## src/rtl/pipeline_hazard_controller.sv

```systemverilog
`default_nettype none
// ============================================================================
//  Module   : pipeline_hazard_controller
//  Purpose  : Stall/flush/freeze control for a 5-stage pipeline with a
//             load-use interlock, branch flush and a bounded memory wait.
//  Revision : 1.0  initial release
// ============================================================================
module pipeline_hazard_controller (
    input  logic        clk,
    input  logic        reset,
    input  logic [4:0]  RS_ID,
    input  logic [4:0]  RT_ID,
    input  logic [4:0]  RT_EX,
    input  logic        MemRead_EX,
    input  logic        BranchTaken_EX,
    input  logic        MemReq,
    input  logic        MemReady,
    output logic        PCWrite,
    output logic        IF_ID_Write,
    output logic        IF_ID_Flush,
    output logic        ID_EX_Bubble,
    output logic        Pipe_Freeze,
    output logic        MemTimeout,
    output logic [15:0] StallCycles,
    output logic [15:0] FlushCount
);

    localparam logic [0:0] c_RUN     = 1'b0;
    localparam logic [0:0] c_MEMWAIT = 1'b1;
    localparam logic [3:0] c_WAIT_MAX = 4'd15;
    localparam logic [15:0] c_CNT_MAX = 16'hFFFF;

    logic [0:0]  r_state;
    logic [0:0]  w_state_next;
    logic [3:0]  r_wait_cnt;
    logic        r_mem_timeout;
    logic [15:0] r_stall_cycles;
    logic [15:0] r_flush_count;

    logic        w_load_use;
    logic        w_mem_wait;
    logic        w_mem_done;
    logic        w_timeout;
    logic        w_flush_event;

    assign w_load_use = MemRead_EX && (RT_EX != 5'd0) &&
                        ((RT_EX == RS_ID) || (RT_EX == RT_ID));
    assign w_mem_wait = MemReq && !MemReady;
    // Dropping the request mid-wait is treated as the access having finished.
    assign w_mem_done = !MemReq || MemReady;
    assign w_flush_event = (r_state == c_RUN) && !w_mem_wait && BranchTaken_EX;

    always_ff @(posedge clk) begin
        if (reset) begin
            r_state <= c_RUN;
        end else begin
            r_state <= w_state_next;
        end
    end

    always_comb begin
        w_state_next = r_state;
        w_timeout    = 1'b0;
        case (r_state)
            c_RUN: begin
                if (w_mem_wait) begin
                    w_state_next = c_MEMWAIT;
                end
            end
            c_MEMWAIT: begin
                if (w_mem_done) begin
                    w_state_next = c_RUN;
                end else if (r_wait_cnt == c_WAIT_MAX) begin
                    w_state_next = c_RUN;
                    w_timeout    = 1'b1;
                end
            end
            default: w_state_next = c_RUN;
        endcase
    end

    always_comb begin
        PCWrite      = 1'b1;
        IF_ID_Write  = 1'b1;
        IF_ID_Flush  = 1'b0;
        ID_EX_Bubble = 1'b0;
        Pipe_Freeze  = 1'b0;
        case (r_state)
            c_RUN: begin
                if (w_mem_wait) begin
                    PCWrite     = 1'b0;
                    IF_ID_Write = 1'b0;
                    Pipe_Freeze = 1'b1;
                end else if (BranchTaken_EX) begin
                    IF_ID_Flush  = 1'b1;
                    ID_EX_Bubble = 1'b1;
                end else if (w_load_use) begin
                    PCWrite      = 1'b0;
                    IF_ID_Write  = 1'b0;
                    ID_EX_Bubble = 1'b1;
                end
            end
            c_MEMWAIT: begin
                PCWrite     = 1'b0;
                IF_ID_Write = 1'b0;
                Pipe_Freeze = 1'b1;
            end
            default: begin
                PCWrite     = 1'b1;
                IF_ID_Write = 1'b1;
            end
        endcase
    end

    // Counter is held at zero in RUN, so every MEMWAIT entry starts from 0.
    always_ff @(posedge clk) begin
        if (reset) begin
            r_wait_cnt <= 4'd0;
        end else if (r_state == c_RUN || w_timeout) begin
            r_wait_cnt <= 4'd0;
        end else if (!MemReady) begin
            r_wait_cnt <= r_wait_cnt + 4'd1;
        end
    end

    always_ff @(posedge clk) begin
        if (reset) begin
            r_mem_timeout <= 1'b0;
        end else if (w_timeout) begin
            r_mem_timeout <= 1'b1;
        end
    end

    always_ff @(posedge clk) begin
        if (reset) begin
            r_stall_cycles <= 16'd0;
        end else if (!PCWrite && r_stall_cycles != c_CNT_MAX) begin
            r_stall_cycles <= r_stall_cycles + 16'd1;
        end
    end

    always_ff @(posedge clk) begin
        if (reset) begin
            r_flush_count <= 16'd0;
        end else if (w_flush_event && r_flush_count != c_CNT_MAX) begin
            r_flush_count <= r_flush_count + 16'd1;
        end
    end

    assign MemTimeout  = r_mem_timeout;
    assign StallCycles = r_stall_cycles;
    assign FlushCount  = r_flush_count;

endmodule
`default_nettype wire

```

## config.mk

```make
export PLATFORM = asap7
export DESIGN_NAME = pipeline_hazard_controller
export DESIGN_NICKNAME = d
export VERILOG_FILES = /design/src/rtl/pipeline_hazard_controller.sv
export SDC_FILE = /design/constraint.sdc
export NUM_CORES = 1
export LEC_CHECK = 0
export BUFFER_PORTS_ARGS = -buffer_cell BUFx4_ASAP7_75t_R
export CAP_MARGIN = 20
export CELL_PAD_IN_SITES_DETAIL_PLACEMENT = 2
export CELL_PAD_IN_SITES_GLOBAL_PLACEMENT = 2
export CORE_UTILIZATION = 34
export CORNER = TC
export CTS_CLUSTER_SIZE = 40
export DETAILED_ROUTE_END_ITERATION = 8
export PLACE_DENSITY_LB_ADDON = 0.1
export SLEW_MARGIN = 15
export SYNTH_ARGS = -nofsm -noshare
export SYNTH_HDL_FRONTEND = slang
export SYNTH_SLANG_ARGS = --single-unit
```

## constraint.sdc

```tcl
# times in ps, capacitances in fF
create_clock -name clk -period 320 [get_ports clk]
set_input_delay 32 -clock clk [delete_from_list [all_inputs] [get_ports clk]]
set_output_delay 32 -clock clk [all_outputs]
set_load 2 [all_outputs]
```

## asap7_excerpts/config.mk

```make
# From asap7/config.mk (excerpt)
# A value set with ?= is a default, which the design's own settings replace.
export DONT_USE_CELLS          = *x1p*_ASAP7* *xp*_ASAP7*
export DONT_USE_CELLS          += SDF* ICG*
export IO_PLACER_H             ?= M4
export IO_PLACER_V             ?= M5
export MIN_ROUTING_LAYER       ?= M2
export MIN_CLK_ROUTING_LAYER   ?= M4
export MAX_ROUTING_LAYER       ?= M7
```

## asap7_excerpts/tech.lef

```lef
# From asap7/lef/asap7_tech_1x_201209.lef (excerpt)
LAYER M2
  TYPE ROUTING ;
  DIRECTION HORIZONTAL ;
  WIDTH 0.018 ;
  PITCH 0.045 0.036 ;
END M2
LAYER M3
  TYPE ROUTING ;
  DIRECTION VERTICAL ;
  PITCH 0.036 ;
  WIDTH 0.018 ;
END M3
LAYER M4
  TYPE ROUTING ;
  DIRECTION HORIZONTAL ;
  PITCH 0.048 ;
  WIDTH 0.024 ;
END M4
LAYER M5
  TYPE ROUTING ;
  DIRECTION VERTICAL ;
  PITCH 0.048 ;
  WIDTH 0.024 ;
END M5
LAYER M6
  TYPE ROUTING ;
  DIRECTION HORIZONTAL ;
  PITCH 0.064 ;
  WIDTH 0.032 ;
END M6
LAYER M7
  TYPE ROUTING ;
  DIRECTION VERTICAL ;
  PITCH 0.064 ;
  WIDTH 0.032 ;
  TYPE ROUTING ;
  DIRECTION VERTICAL ;
END M7
# From asap7/lef/asap7sc7p5t_28_R_1x_220121a.lef (excerpt)
SITE asap7sc7p5t
  CLASS CORE ;
  SIZE 0.054 BY 0.270 ;
END asap7sc7p5t
```

## asap7_excerpts/setRC.tcl

```tcl
# From asap7/setRC.tcl (excerpt)
# Resistance in kohm and capacitance in fF, per um of wire. Final timing uses extracted values instead.
set_layer_rc -layer M2 -resistance 4.62311E-02 -capacitance 1.84542E-01
set_layer_rc -layer M3 -resistance 3.63251E-02 -capacitance 1.53955E-01
set_layer_rc -layer M4 -resistance 2.03083E-02 -capacitance 1.89434E-01
set_layer_rc -layer M5 -resistance 1.93005E-02 -capacitance 1.71593E-01
set_layer_rc -layer M6 -resistance 1.18619E-02 -capacitance 1.76146E-01
set_layer_rc -layer M7 -resistance 1.25311E-02 -capacitance 1.47030E-01
set_wire_rc -signal -resistance 3.23151E-02 -capacitance 1.73323E-01
set_wire_rc -clock -resistance 5.13971E-02 -capacitance 1.44549E-01
```

## asap7_excerpts/cells.lib

```liberty
/* Excerpt of the cell library that the flow read, with its values unchanged. Cells: for some kinds
   of gate, the type with the most total area after synthesis of the first run. It also covers part
   of the worst setup path after synthesis of the first run. Delay tables are given for some arcs of
   that path. Of an arc's conditions, only those that set its delay on the path are kept. The other
   tables are samples, cut to their first index points. All files have the units and conditions of
   the first. Everything else is left out. */
/* asap7/lib/NLDM/asap7sc7p5t_INVBUF_RVT_TT_nldm_220122.lib.gz */
library (asap7sc7p5t_INVBUF_RVT_TT_nldm_211120) {
  delay_model : table_lookup;
  capacitive_load_unit (1,ff);
  leakage_power_unit : "1pW";
  time_unit : "1ps";
  voltage_unit : "1V";
  nom_temperature : 25;
  nom_voltage : 0.7;
  operating_conditions (PVT_0P7V_25C) {
    process : 1;
    temperature : 25;
    voltage : 0.7;
  }
  cell (INVx1_ASAP7_75t_R) {
    area : 0.04374;
    leakage_power () {
      value : 51.1588;
    }
    pin (Y) {
      direction : output;
      function : "!A";
    }
    pin (A) {
      direction : input;
      capacitance : 0.619928;
      rise_capacitance : 0.619928;
      fall_capacitance : 0.619647;
    }
  }
}
/* asap7/lib/NLDM/asap7sc7p5t_SEQ_RVT_TT_nldm_220123.lib */
library (asap7sc7p5t_SEQ_RVT_TT_nldm_220123) {
  power_lut_template (passive_power_template_7x1) {
    variable_1 : input_transition_time;
  }
  cell (DFFHQNx1_ASAP7_75t_R) {
    area : 0.2916;
    leakage_power () {
      value : 229.737;
    }
    pin (QN) {
      direction : output;
      function : "IQN";
    }
    pin (CLK) {
      direction : input;
      capacitance : 0.474736;
      rise_capacitance : 0.474467;
      fall_capacitance : 0.474736;
      internal_power () {
        when : "(!D * !QN)";
        fall_power (passive_power_template_7x1) {
          index_1 ("5, 10, 20");
          values ( \
            "0.573837, 0.570405, 0.564506" \
          );
        }
      }
    }
    pin (D) {
      direction : input;
      capacitance : 0.558822;
      rise_capacitance : 0.558822;
      fall_capacitance : 0.555706;
    }
    ff (IQN,IQNN) {
      clocked_on : "CLK";
      next_state : "!D";
    }
  }
}
/* asap7/lib/NLDM/asap7sc7p5t_SIMPLE_RVT_TT_nldm_211120.lib.gz */
library (asap7sc7p5t_SIMPLE_RVT_TT_nldm_211120) {
  lu_table_template (delay_template_7x7_x1) {
    variable_1 : input_net_transition;
    variable_2 : total_output_net_capacitance;
  }
  power_lut_template (power_template_7x7_x1) {
    variable_1 : input_transition_time;
    variable_2 : total_output_net_capacitance;
  }
  cell (AND3x1_ASAP7_75t_R) {
    area : 0.08748;
    leakage_power () {
      value : 100.76;
    }
    pin (Y) {
      direction : output;
      function : "(A * B * C)";
    }
    pin (A) {
      direction : input;
      capacitance : 0.589755;
      rise_capacitance : 0.589102;
      fall_capacitance : 0.589755;
    }
    pin (B) {
      direction : input;
      capacitance : 0.553015;
      rise_capacitance : 0.553015;
      fall_capacitance : 0.541101;
    }
    pin (C) {
      direction : input;
      capacitance : 0.55229;
      rise_capacitance : 0.55229;
      fall_capacitance : 0.539277;
    }
  }
  cell (OR3x1_ASAP7_75t_R) {
    area : 0.08748;
    leakage_power () {
      value : 98.7865;
    }
    pin (Y) {
      direction : output;
      function : "(A) + (B) + (C)";
    }
    pin (A) {
      direction : input;
      capacitance : 0.591509;
      rise_capacitance : 0.591509;
      fall_capacitance : 0.589412;
    }
    pin (B) {
      direction : input;
      capacitance : 0.553062;
      rise_capacitance : 0.541743;
      fall_capacitance : 0.553062;
    }
    pin (C) {
      direction : input;
      capacitance : 0.553348;
      rise_capacitance : 0.540973;
      fall_capacitance : 0.553348;
    }
  }
  cell (OR5x1_ASAP7_75t_R) {
    area : 0.11664;
    pin (Y) {
      direction : output;
      function : "(A) + (B) + (C) + (D) + (E)";
      timing () {
        related_pin : "D";
        timing_sense : positive_unate;
        timing_type : combinational;
        cell_fall (delay_template_7x7_x1) {
          index_1 ("5, 10, 20, 40, 80, 160, 320");
          index_2 ("0.72, 1.44, 2.88, 5.76, 11.52, 23.04, 46.08");
          values ( \
            "44.6908, 49.2115, 56.4954, 68.3549, 88.8618, 127.063, 201.907", \
            "45.8259, 50.3696, 57.6235, 69.4994, 90.048, 128.197, 203.048", \
            "47.8468, 52.3726, 59.6515, 71.5095, 92.0576, 130.219, 205.047", \
            "51.3961, 55.9351, 63.1926, 75.0521, 95.6129, 133.757, 208.621", \
            "56.8545, 61.5112, 68.937, 80.9289, 101.544, 139.736, 214.59", \
            "64.6444, 69.4907, 77.1637, 89.4684, 110.467, 149.096, 224.027", \
            "76.0607, 81.3462, 89.5397, 102.439, 123.923, 162.694, 238.036" \
          );
        }
      }
    }
    pin (A) {
      direction : input;
      capacitance : 0.516661;
      rise_capacitance : 0.516661;
      fall_capacitance : 0.515297;
    }
    pin (B) {
      direction : input;
      capacitance : 0.469667;
      rise_capacitance : 0.458156;
      fall_capacitance : 0.469667;
    }
    pin (C) {
      direction : input;
      capacitance : 0.468006;
      rise_capacitance : 0.456165;
      fall_capacitance : 0.468006;
    }
    pin (D) {
      direction : input;
      capacitance : 0.468636;
      rise_capacitance : 0.457041;
      fall_capacitance : 0.468636;
    }
    pin (E) {
      direction : input;
      capacitance : 0.505944;
      rise_capacitance : 0.493509;
      fall_capacitance : 0.505944;
    }
  }
  cell (XNOR2x1_ASAP7_75t_R) {
    area : 0.17496;
    pin (Y) {
      direction : output;
      function : "(A * B) + (!A * !B)";
      timing () {
        related_pin : "B";
        timing_sense : negative_unate;
        timing_type : combinational;
        when : "!A";
        cell_rise (delay_template_7x7_x1) {
          index_1 ("5, 10, 20, 40, 80, 160, 320");
          index_2 ("0.72, 1.44, 2.88, 5.76, 11.52, 23.04, 46.08");
          values ( \
            "10.1242, 13.0372, 18.7106, 29.9087, 52.2029, 96.7051, 185.629", \
            "11.5028, 14.4283, 20.1253, 31.3396, 53.6465, 98.1679, 187.09", \
            "13.9732, 17.0987, 22.7931, 34.0636, 56.2864, 100.843, 189.782", \
            "17.5456, 21.2578, 27.8276, 39.3566, 61.7714, 106.308, 195.071", \
            "22.6463, 27.2954, 35.4204, 49.0913, 72.5696, 117.026, 205.935", \
            "29.7782, 35.7739, 46.3517, 62.8965, 91.4017, 138.868, 228.032", \
            "40.2889, 48.3615, 61.8133, 83.3648, 118.986, 176.064, 270.828" \
          );
        }
      }
    }
    pin (A) {
      direction : input;
      capacitance : 1.51956;
      rise_capacitance : 1.48636;
      fall_capacitance : 1.51956;
    }
    pin (B) {
      direction : input;
      capacitance : 1.51635;
      rise_capacitance : 1.50544;
      fall_capacitance : 1.51635;
    }
  }
  cell (XOR2x2_ASAP7_75t_R) {
    area : 0.16038;
    leakage_power () {
      value : 239.295;
    }
    pin (Y) {
      direction : output;
      function : "(A * !B) + (!A * B)";
      internal_power () {
        related_pin : "B";
        when : "!A";
        rise_power (power_template_7x7_x1) {
          index_1 ("5, 10, 20");
          index_2 ("1.44, 2.88");
          values ( \
            "0.198059, 0.204253", \
            "0.195256, 0.201792", \
            "0.192468, 0.198288" \
          );
        }
      }
    }
    pin (A) {
      direction : input;
      capacitance : 0.920837;
      rise_capacitance : 0.839147;
      fall_capacitance : 0.920837;
    }
    pin (B) {
      direction : input;
      capacitance : 0.972031;
      rise_capacitance : 0.972031;
      fall_capacitance : 0.964337;
    }
  }
}
```

### After elaboration in Yosys (flattened, before gate mapping)

Index checks and enable logic that the tools add are counted.

* flip-flop bits (word level): 38
* input port bits: 21
* output and inout bits: 38
* logic and storage cells: 49

* add/sub/neg operators: 3
* eq/ne operators: 5
* mux-type cells: 19
* bitwise gates (word level): 1
* reduce and logical (&&, ||, !) cells: 16

Operator list (number)
* 16-bit by 1-bit adder with 16-bit output, second input constant: 2
* 16-bit != test, second input constant: 2
* 1-bit 2-to-1 mux: 16
* 5-bit == test: 2
* 1-bit logical AND: 7
* 1-bit one-hot mux with 2 select lines: 3
* 5-bit nonzero test: 1
* 4-bit by 1-bit adder with 4-bit output, second input constant: 1
* 4-bit == test, second input constant: 1
* 1-bit logical NOT: 4
* 1-bit logical OR: 3
* 2-bit OR reduction: 1
* 1-bit NOT: 1

### Depth between registers and ports, before layout

Gate-level depths: netlist of the first run.

* depth after elaboration: 9
* mapped depth: 8
* gate-level depth less buffers: 6

### Worst setup path before layout of the first run

Ideal clock, no wire load.

* kind: register -> register
* from: register r_flush_count[0], in the netlist FlushCount[0]
* to: register r_flush_count[13], in the netlist FlushCount[13]
* library setup time: 14.9 ps
* arrival time: 287.8 ps
* required time: 305.1 ps
* slack: 17.3 ps
* stages on the path, launching flop included: 7
* buffers on the path: 0
* period minus slack after synthesis: 302.7 ps
* cell sequence: DFFHQNx1 > OR5x1 > OR3x1 > OR3x2 > OR5x1 > XNOR2x1 > AND2x4

* word-level cells in the longest chain between the ends: 2
* elaborated cells between the ends (all ways): 3
* those cells by class: 1 x add/sub; 1 x eq/ne; 1 x reduce/logical

RTL lines
* from (decl): line 38 `logic [15:0] r_flush_count;`
* from (signal assigned): line 146 `r_flush_count <= r_flush_count + 16'd1;`
* branches (longest 2 deep; another with 16-bit by 1-bit adder with 16-bit output)

Several ways; the timed one is not identified.
A chain may end at the register's enable or synchronous reset.

### Worst setup path in the final report of the first run

* from: register r_stall_cycles[4], in the netlist StallCycles[4]
* to: register r_stall_cycles[10], in the netlist StallCycles[10]

* word-level cells in the longest chain between the ends: 2
* elaborated cells between the ends (all ways): 3
* those cells by class: 1 x add/sub; 1 x eq/ne; 1 x reduce/logical

RTL lines
* from (decl): line 37 `logic [15:0] r_stall_cycles;`
* from (signal assigned): line 138 `r_stall_cycles <= r_stall_cycles + 16'd1;`
* branches (longest 2 deep; another with 16-bit by 1-bit adder with 16-bit output)

Several ways; the timed one is not identified.

### The excerpt's cells in the synthesized netlist of the first run

Instances and area
* DFFHQNx1: number 38, total area 11.081 um^2
* XOR2x2: number 13, total area 2.085 um^2
* INVx1: number 41, total area 1.793 um^2
* OR3x1: number 19, total area 1.662 um^2
* AND3x1: number 13, total area 1.137 um^2
* OR5x1: number 9, total area 1.050 um^2
* XNOR2x1: number 3, total area 0.525 um^2
* types not in the excerpt (22): number 97, total area 10.541 um^2
* all cells: number 233, total area 29.874 um^2

### Slew, load and delay along the worst setup path after synthesis of the first run

Ideal clock, no wire load.

* kind: register -> register
* clock arrival at the launching flip-flop: 0.0 ps

Arc by arc
* DFFHQNx1: timing arc CLK -> QN, edges rise -> fall, slew at the input 0.0 ps, load 4.68 fF, cell delay 65.0 ps
* OR5x1: timing arc A -> Y, edges fall -> fall, slew at the input 46.3 ps, load 2.12 fF, cell delay 54.3 ps
* OR3x1: timing arc C -> Y, edges fall -> fall, slew at the input 26.6 ps, load 1.13 fF, cell delay 34.4 ps
* OR3x2: timing arc C -> Y, edges fall -> fall, slew at the input 15.3 ps, load 4.16 fF, cell delay 44.3 ps
* OR5x1: timing arc D -> Y, edges fall -> fall, slew at the input 24.0 ps, load 1.52 fF, cell delay 53.5 ps
* XNOR2x1: timing arc B -> Y, edges fall -> rise, slew at the input 22.2 ps, load 0.99 fF, cell delay 15.5 ps
* AND2x4: timing arc B -> Y, edges rise -> rise, slew at the input 20.8 ps, load 0.56 fF, cell delay 20.7 ps

* arrival time: 287.8 ps
* required time: 305.1 ps
* slack: 17.3 ps

==> impl_metrics.tcl, run 1 <==
set metrics [dict create \
    ys_seq_elements 38 \
    rows 34 \
    drive_gt1_frac 0.441 \
    timing.fmax_mhz 3220 \
    cts.sinks 38 \
    grt_usage 0.0656 \
    slew_headroom 0.709 \
    syn-mean-instance-area_um2 0.128 \
    coreArea_um2 85.8 \
    areaGrowthSynthToFinish_pct 32.3 \
    synthCells 233 \
    p_switching_w 0.0000658 \
    synth_area_um2 29.9 \
    finalCritPeriodShare 0.969 \
    syn_nets 254 \
    globalplace.congestion 0.516 \
    die_h_um 11.4 \
    setup_ws_ps 9.85 \
    drv_slew 0 \
    drt_wl_total_um 663 \
    detail-route-antenna-nets 0 \
    start_util 0.348 \
    vias_per_cell 5.93 \
    num_vias 2247 \
    path_class "flop to flop" \
    internal_power_w 0.000201 \
    worstHoldStart "MemReady" \
    ir_worst_vdd_mv 1.55 \
    fin_tns_setup_ps 0 \
    swShare 0.246 \
    grt-ovfl-total 0 \
    worstReg2RegStart "StallCycles[4]$_SDFFE_PP0P_" \
    clkPwrFrac 0.316 \
    diodes 0 \
    cp.required_ps 374 \
    clk_pin_slew_ps 34 \
    cts_tree "built" \
    p_leak_nw 40.8 \
    max-cap-violations 0 \
    final_common_cell "BUFx4" \
    finalCriticalPeriod_ps 310 \
    io_buffers 58 \
    avgRoutedWirePerCell_um 1.75 \
    status "completed" \
    synth-main-ff-cell "DFFHQNx1" \
    cp-end-kind "flop" \
    grt_max_degree 21 \
    comb_power_share 0.151 \
    pwr-share-seq 0.533 \
    hp-class "primary input to flop" \
    cts_resized 0 \
    insertion_delay_ps 54 \
    finalHoldViolCount 0 \
    io_pins 59 \
    dp_hpwl_um 532 \
    finalNetCount 331 \
    grt_pass1_vias 2315 \
    cts_htree_levels 2 \
    synth_cell_type_count 29 \
    rsz0062_at_grt "no" \
    async_reset_ff_frac 0 \
    die_area_um2 129 \
    postLayoutCoreUtil 0.461 \
    drc 0 \
    finClkSkew_ps 4.88 \
    yosysSeqAreaShare 0.371 \
    ctsLongestPathBuffers 2 \
    grt_pass1_wl_um 1070 \
    cp.arrival_ps 364 \
    drt_iter0_drc 15 \
    cts_buffers 5 \
    worstPathMaxFanout 11 \
    critical_path.startpoint "StallCycles[4]$_SDFFE_PP0P_" \
    yosys_warnings 1 \
    tightest_slew_ps 93.3 \
    layout_common_cells "BUFx4, INVx1, DFFHQNx1" \
    clock-root-buffer "BUFx2" \
    p_per_area_nw_per_um2 6760 \
    drt_first_pass_iters 2 \
    worst_setup_path_start_kind "flop" \
    dp_worst_setup_slack_ps 6.92 \
    setup_viol 0 \
    die_w_um 11.4 \
]
==> layer usage <==
layer / up-vias / GRT usage / routed length, µm
M1: 934 / - / -
M2: 1186 / 0.134 / 267
M3: 100 / 0.126 / 298
M4: 27 / 0.0402 / 70
M5: 0 / 0.0215 / 26
M6: 0 / 0 / 0
M7: - / 0 / 0
==> state kept, by name, indices dropped and copies added, names as in the netlist <==
| name | flops |
|---|---|
| MemTimeout | 1 |
| r_wait_cnt | 4 |
| FlushCount | 16 |
| StallCycles | 16 |
| r_state | 1 |
==> synthesized netlist by cell type (7+ instances only) <==
cell | count | share of area
AO21x1 | 7 | 0.020
OR5x1 | 9 | 0.035
NAND2x1 | 11 | 0.032
INVx1 | 41 | 0.060
AND3x1 | 13 | 0.038
XOR2x2 | 13 | 0.070
OR3x1 | 19 | 0.056
NOR2x1 | 9 | 0.026
OA211x2 | 9 | 0.035
AND2x2 | 8 | 0.023
OR4x1 | 9 | 0.031
DFFHQNx1 | 38 | 0.37
==> cell families after synthesis <==
kind of cell / after synthesis / share of synthesized area
and+or+nand+nor: 87 / 0.278
buffers and inverters: 51 / 0.0922
AOI/OAI and AO/OA: 39 / 0.161
xor gates and xnor gates: 18 / 0.0981
DFF: 38 / 0.371
==> worst max-delay path, stage by stage (launching register included) <==
cell,delay (ps)
DFFHQNx1,59
OR5x1,71
OR4x1,51
NOR2x1,20
AOI21x1,36
AO21x1,35
OA211x2,35
==> cell type report <==
cell class	instances	area, µm²
Multi-Input combinational cell	144	16.0
Timing Repair Buffer	80	7.87
Sequential cell	38	11.1
Inverter	41	1.79
Fill cell	572	46.2
Clock buffer	8	0.758
Tap cell	68	1.98
==> final timing paths <==
kind / end / slack [ps] / cells after the start
worst max-delay path: StallCycles[10]$_SDFFE_PP0P_ / 10 / 6
worst min-delay path: r_wait_cnt[1]$_SDFFE_PP0N_ / 6 / 3
worst max register to register: StallCycles[10]$_SDFFE_PP0P_ / 10 / 6
worst min register to register: StallCycles[14]$_SDFFE_PP0P_ / 64 / 1
==> power by group through the flow <==
stage | Sequential, W | Clock [W] | Combinational, W
detailed placement | 0.000149 | 0 | 0.0000403
global route | 0.000142 | 0.0000884 | 0.0000423
global placement | 0.000149 | 0 | 0.0000400
CTS | 0.000142 | 0.0000853 | 0.0000409
floorplan | 0.000150 | 0 | 0.0000237
finish | 0.000142 | 0.0000843 | 0.0000404
==> metrics by stage <==
step | power, W | std cells | instance area [µm²] | hold slack (ps)
global placement | 0.000189 | 366 | 38.3 | 60.8
finish | 0.000267 | 379 | 39.5 | 5.93
global route | 0.000273 | 379 | 39.5 | 4.67
floorplan | 0.000174 | 233 | 29.9 | 34.8
detailed placement | 0.000189 | 366 | 38.3 | 60.9
CTS | 0.000269 | 379 | 39.5 | 5.31
==> what timing repair did <==
item | 4_1_cts | 5_1_grt
endpoints found under the setup margin | 1 | 0
endpoints found under the hold margin | 6 | 0
hold buffers | 2 | 0
setup buffers | 3 | 0
(Power assumes the default switching activity.)
==> run 2: changes to the inputs <==
--- a/config.mk
+++ b/config.mk
@@ -14,6 +14,7 @@
 export CTS_CLUSTER_SIZE = 40
 export DETAILED_ROUTE_END_ITERATION = 8
 export PLACE_DENSITY_LB_ADDON = 0.1
+export SETUP_SLACK_MARGIN = 50.0
 export SLEW_MARGIN = 15
 export SYNTH_ARGS = -nofsm -noshare
 export SYNTH_HDL_FRONTEND = slang
==> run 2 against run 1 <==
Against the previous run: clock skew increased by 0.49 ps; largest cell class unchanged; combinational power increased by 14%; count of clock-buffer cells in the layout decreased by 1; die area stayed put; cell count rose by 6.3%; largest power group unchanged; critical path type unchanged; hold slack got worse by 0.25 ps.
==> impl_metrics.tcl, run 2 (same netlist as run 1, synthesis figures left out) <==
set metrics [dict create \
    num_vias 2388 \
    finClkSkew_ps 5.37 \
    worstHoldStart "MemReady" \
    grtUsagem3 0.146 \
    rows 34 \
    io_pins 59 \
    io_buffers 58 \
    p_leak_nw 45.3 \
    finalHoldViolCount 0 \
    cp.required_ps 365 \
    cts_buffers 5 \
    holdPathStages 3 \
    start_util 0.348 \
    worst_hold_slack_ps 5.68 \
    cp-end-kind "flop" \
    ir_worst_vdd_mv 1.93 \
    crit_chain "OR5x1 -> OR5x1 -> NOR3x2 -> BUFx6f -> OR5x1 -> AND3x1" \
    r2r_cells 6 \
    grt_usage 0.0722 \
    grt_pass1_vias 2496 \
    grtUsagem2 0.145 \
    layout_common_cells "BUFx4, INVx1, DFFHQNx1" \
    worstReg2RegStart "FlushCount[4]$_SDFFE_PP0P_" \
    cpPeakStageDelay_ps 68 \
    die_h_um 11.4 \
    globalplace.congestion 0.521 \
    slowest_stage "OR5x1" \
    finalNetCount 355 \
    worst_setup_path_start_kind "flop" \
    cts_htree_levels 2 \
    path_class "flop to flop" \
    p_per_area_nw_per_um2 6690 \
    insertion_delay_ps 54 \
    timing.fmax_mhz 3330 \
    crit_top_cell "OR5x1" \
    die_w_um 11.4 \
    finalCriticalPeriod_ps 300 \
    slew_headroom 0.750 \
    drt_first_pass_iters 2 \
    hp-class "primary input to flop" \
    cts.sinks 38 \
    coreArea_um2 85.8 \
    worstPathMaxFanout 5 \
    grt_max_degree 22 \
    drc 0 \
    finalCritPeriodShare 0.938 \
    final_cell_area_um2 42.0 \
    tightest_slew_ps 80.1 \
    placed_area_um2 38.6 \
    clock-root-buffer "BUFx2" \
    areaGrowthSynthToFinish_pct 40.7 \
    cts_tree "built" \
    max-cap-violations 0 \
    dp_hpwl_um 522 \
    drt_iter0_drc 50 \
    status "completed" \
    drive_gt1_frac 0.475 \
    die_area_um2 129 \
    vias_per_cell 5.93 \
    diodes 0 \
    detail-route-antenna-nets 0 \
    fin_tns_setup_ps 0 \
    drt_wl_total_um 716 \
    rsz0062_at_grt "yes" \
    worstReg2RegEnd "FlushCount[2]$_SDFFE_PP0P_" \
    busiest_layer "M3" \
    avgRoutedWirePerCell_um 1.78 \
    worstHoldEndpoint "r_wait_cnt[1]$_SDFFE_PP0N_" \
    grt-ovfl-total 0 \
    setup_viol 0 \
    ctsLongestPathBuffers 2 \
    grt_pass1_wl_um 1180 \
    postLayoutCoreUtil 0.490 \
    drv_slew 0 \
    clk_pin_slew_ps 36 \
    power_w 0.000281 \
    grtUsagem4 0.0386 \
    final_common_cell "BUFx4" \
    cp.arrival_ps 345 \
    reg2reg_slack_ps 20 \
]
run 2: changes by cell type in the layout (fill, tap and decap cells not counted):
cell	delta
AOI21x1	+1
NOR3x1	+1
BUFx3	+17
BUFx4f	-1
INVx3	+1
BUFx10	+1
BUFx6f	+4
run 2: worst max-delay path by stage:
stage	startpoint	to	slack, ps
finish	FlushCount[4]$_SDFFE_PP0P_	FlushCount[2]$_SDFFE_PP0P_	20
floorplan	FlushCount[0]$_SDFFE_PP0P_	FlushCount[13]$_SDFFE_PP0P_	17
detailed placement	FlushCount[4]$_SDFFE_PP0P_	FlushCount[2]$_SDFFE_PP0P_	8
global route	FlushCount[2]$_SDFFE_PP0P_	FlushCount[10]$_SDFFE_PP0P_	12
global placement	FlushCount[4]$_SDFFE_PP0P_	FlushCount[2]$_SDFFE_PP0P_	11
CTS	FlushCount[0]$_SDFFE_PP0P_	FlushCount[2]$_SDFFE_PP0P_	21
run 2: layer usage:
layer	share of wire	vias up	wire length [µm]
M1	-	989	-
M2	0.39	1280	278
M3	0.48	94	341
M4	0.096	25	69
M5	0.036	0	26
M6	0	0	0
M7	0	-	0
run 2: report_power, final:
group / switching, W / internal [W] / leakage (nW)
clock network: 0.0000493 / 0.0000433 / 1.03
registers: 0.000000848 / 0.000141 / 8.33
logic: 0.0000198 / 0.0000264 / 35.9
run 2: timing repair:
item	CTS	global route
pin swaps	32	19
gates resized for setup	4	1
setup endpoints to repair	29	31
hold buffers	3	0
setup buffers	15	5
hold endpoints to repair	6	0
gates cloned	3	0
run 2: final cells by class:
type / count / area, µm²
Multi-Input combinational cell: 146 / 16.3
Clock buffer: 7 / 0.773
Fill cell: 591 / 43.7
Timing Repair Buffer: 102 / 10.0
Inverter: 41 / 1.79
Clock inverter: 1 / 0.0729
Tap cell: 68 / 1.98
Sequential cell: 38 / 11.1
run 2: stage by stage:
stage               setup slack, ps  instances
detailed placement             7.60        369
floorplan                      17.4        233
global placement               11.3        369
finish                         19.8        403
CTS                            20.7        398
global route                   12.0        403
run 2: worst max-delay path: cells and delay by family (launching register included):
family / cells / cell delay, ps
flip-flops: 1 / 59
buffers and inverters: 1 / 26
AND/OR/NAND/NOR: 5 / 205
==> run 3: changes to the inputs <==
==> constraint.sdc (replaced) <==
# times in ps, capacitances in fF
create_clock -name clk -period 320 [get_ports clk]
set_input_delay 32 -clock clk [delete_from_list [all_inputs] [get_ports clk]]
set_output_delay 32 -clock clk [all_outputs]
set_load 10 [all_outputs]
==> run 3 against run 2 <==
Against the previous run: hold slack better by 1.9 ps; largest power group unchanged; largest cell class unchanged; first-iteration DRC count is 32% lower; utilization is 0.90 points lower.
==> impl_metrics.tcl, run 3 (same netlist as run 1, synthesis figures left out) <==
set metrics [dict create \
    status "completed" \
    insertion_delay_ps 53 \
    crit_buf_inv 0 \
    cpPeakStageDelay_ps 59 \
    drv_slew 0 \
    dp_worst_setup_slack_ps 9.82 \
    finClkSkew_ps 4.24 \
    drt_wl_total_um 705 \
    crit_top_cell "OR5x1" \
    placed_area_um2 38.3 \
    dr_wl_m4_um 75 \
    rows 34 \
    cp.required_ps 365 \
    layout_common_cells "BUFx4, INVx1, DFFHQNx1" \
    clock-root-buffer "BUFx2" \
    p_switching_w 0.0000743 \
    num_vias 2359 \
    io_buffers 58 \
    reg2reg_slack_ps 20 \
    holdPathStages 3 \
    io_pins 59 \
    finalCriticalPeriod_ps 300 \
    rsz0062_at_grt "yes" \
    hp-class "primary input to flop" \
    coreArea_um2 85.8 \
    grt_max_degree 21 \
    die_w_um 11.4 \
    drt_iter0_drc 34 \
    die_area_um2 129 \
    timing.fmax_mhz 3330 \
    worstReg2RegEnd "FlushCount[13]$_SDFFE_PP0P_" \
    cts.sinks 38 \
    p_leak_nw 44.1 \
    globalplace.congestion 0.519 \
    grt-ovfl-total 0 \
    finalHoldViolCount 0 \
    slowest_stage "OR5x1" \
    ctsLongestPathBuffers 2 \
    slew_headroom 0.778 \
    final_cell_area_um2 41.3 \
    ir_worst_vdd_mv 1.39 \
    start_util 0.348 \
    drive_gt1_frac 0.468 \
    dr_wl_m3_um 316 \
    postLayoutCoreUtil 0.481 \
    fin_tns_setup_ps 0 \
    crit_chain "OR5x1 -> OR3x1 -> OR3x2 -> OR5x1 -> XNOR2x1 -> AND2x4" \
    die_h_um 11.4 \
    diodes 0 \
    cts_buffers 5 \
    finalCritPeriodShare 0.939 \
    vias_per_cell 5.94 \
    cp-end-kind "flop" \
    grt_pass1_wl_um 1150 \
    cp.arrival_ps 346 \
    p_per_area_nw_per_um2 6410 \
    grt_pass1_vias 2459 \
    setup_ws_ps 19.6 \
    detail-route-antenna-nets 0 \
    worstReg2RegStart "FlushCount[1]$_SDFFE_PP0P_" \
    tightest_slew_ps 71.2 \
    worstHoldStart "MemReady" \
    setup_viol 0 \
    comb_power_share 0.210 \
    r2r_cells 6 \
    dp_hpwl_um 524 \
    pwr-share-seq 0.538 \
    worstHoldEndpoint "r_wait_cnt[1]$_SDFFE_PP0N_" \
    drc 0 \
    clkPwrFrac 0.252 \
    finalNetCount 350 \
    final_cells 397 \
    wl_m2_um 288 \
    internal_power_w 0.000190 \
    final_common_cell "BUFx4" \
    grt_usage 0.0705 \
    drt_first_pass_iters 2 \
    worst_setup_path_start_kind "flop" \
    cts_htree_levels 2 \
    avgRoutedWirePerCell_um 1.78 \
    max-cap-violations 0 \
    clk_pin_slew_ps 33 \
    areaGrowthSynthToFinish_pct 38.1 \
    swShare 0.281 \
    path_class "flop to flop" \
    dp.cells 366 \
    worstPathMaxFanout 7 \
    cts_tree "built" \
    path_delay_family "simple AND/OR/NAND/NOR gates" \
]
run 3: cell count changes in the layout (fill, tap and decap cells not counted):
cell	change
BUFx10	-2
BUFx4	-4
BUFx4f	+4
INVx3	-1
BUFx2	+1
NOR3x1	-1
BUFx3	-3
run 3: worst reg2reg max path: stages, from the launching register on:
cell and delay [ps]:
DFFHQNx1 58, OR5x1 59, OR3x1 38, OR3x2 45
OR5x1 56, XNOR2x1 16, AND2x4 20
run 3: final cells by class:
| class | instances | area (µm²) |
|---|---|---|
| Sequential cell | 38 | 11.1 |
| Multi-Input combinational cell | 145 | 16.2 |
| Clock buffer | 7 | 0.510 |
| Timing Repair Buffer | 98 | 9.74 |
| Inverter | 41 | 1.79 |
| Tap cell | 68 | 1.98 |
| Fill cell | 573 | 44.5 |
run 3: worst max-delay path by stage:
stage,start,cells past startpoint,to
final,FlushCount[1]$_SDFFE_PP0P_,6,FlushCount[13]$_SDFFE_PP0P_
after CTS,FlushCount[4]$_SDFFE_PP0P_,6,FlushCount[2]$_SDFFE_PP0P_
after floorplan,FlushCount[0]$_SDFFE_PP0P_,6,FlushCount[13]$_SDFFE_PP0P_
after detailed placement,FlushCount[3]$_SDFFE_PP0P_,6,FlushCount[13]$_SDFFE_PP0P_
after global placement,FlushCount[4]$_SDFFE_PP0P_,6,FlushCount[13]$_SDFFE_PP0P_
after global routing,FlushCount[0]$_SDFFE_PP0P_,6,FlushCount[13]$_SDFFE_PP0P_
run 3: power by group through the flow:
stage	combinational, W	sequential, W	clock [W]
2_1_floorplan	0.0000326	0.000150	0
3_3_place_gp	0.0000486	0.000149	0
3_5_place_dp	0.0000491	0.000149	0
4_1_cts	0.0000544	0.000142	0.0000681
5_1_grt	0.0000578	0.000142	0.0000725
6_report	0.0000554	0.000142	0.0000667
run 3: timing repair:
action / in CTS / in global routing
pin swaps: 23 / 9
hold buffers: 2 / 0
setup buffers: 16 / 4
cloned: 2 / 0
endpoints found under the setup margin: 29 / 34
resized for setup: 3 / 7
endpoints found under the hold margin: 4 / 0
run 3: per-layer routing:
metal	part of all wire	track usage
M7	0	0
M6	0	0
M5	0.035	0.0219
M4	0.11	0.0409
M3	0.45	0.132
M2	0.41	0.152
run 3: stage by stage:
step / power [W] / hold slack (ps)
2_1_floorplan: 0.000182 / 34.8
3_3_place_gp: 0.000198 / 61.4
3_5_place_dp: 0.000198 / 61.2
4_1_cts: 0.000265 / 5.19
5_1_grt: 0.000273 / 2.72
6_report: 0.000264 / 7.56
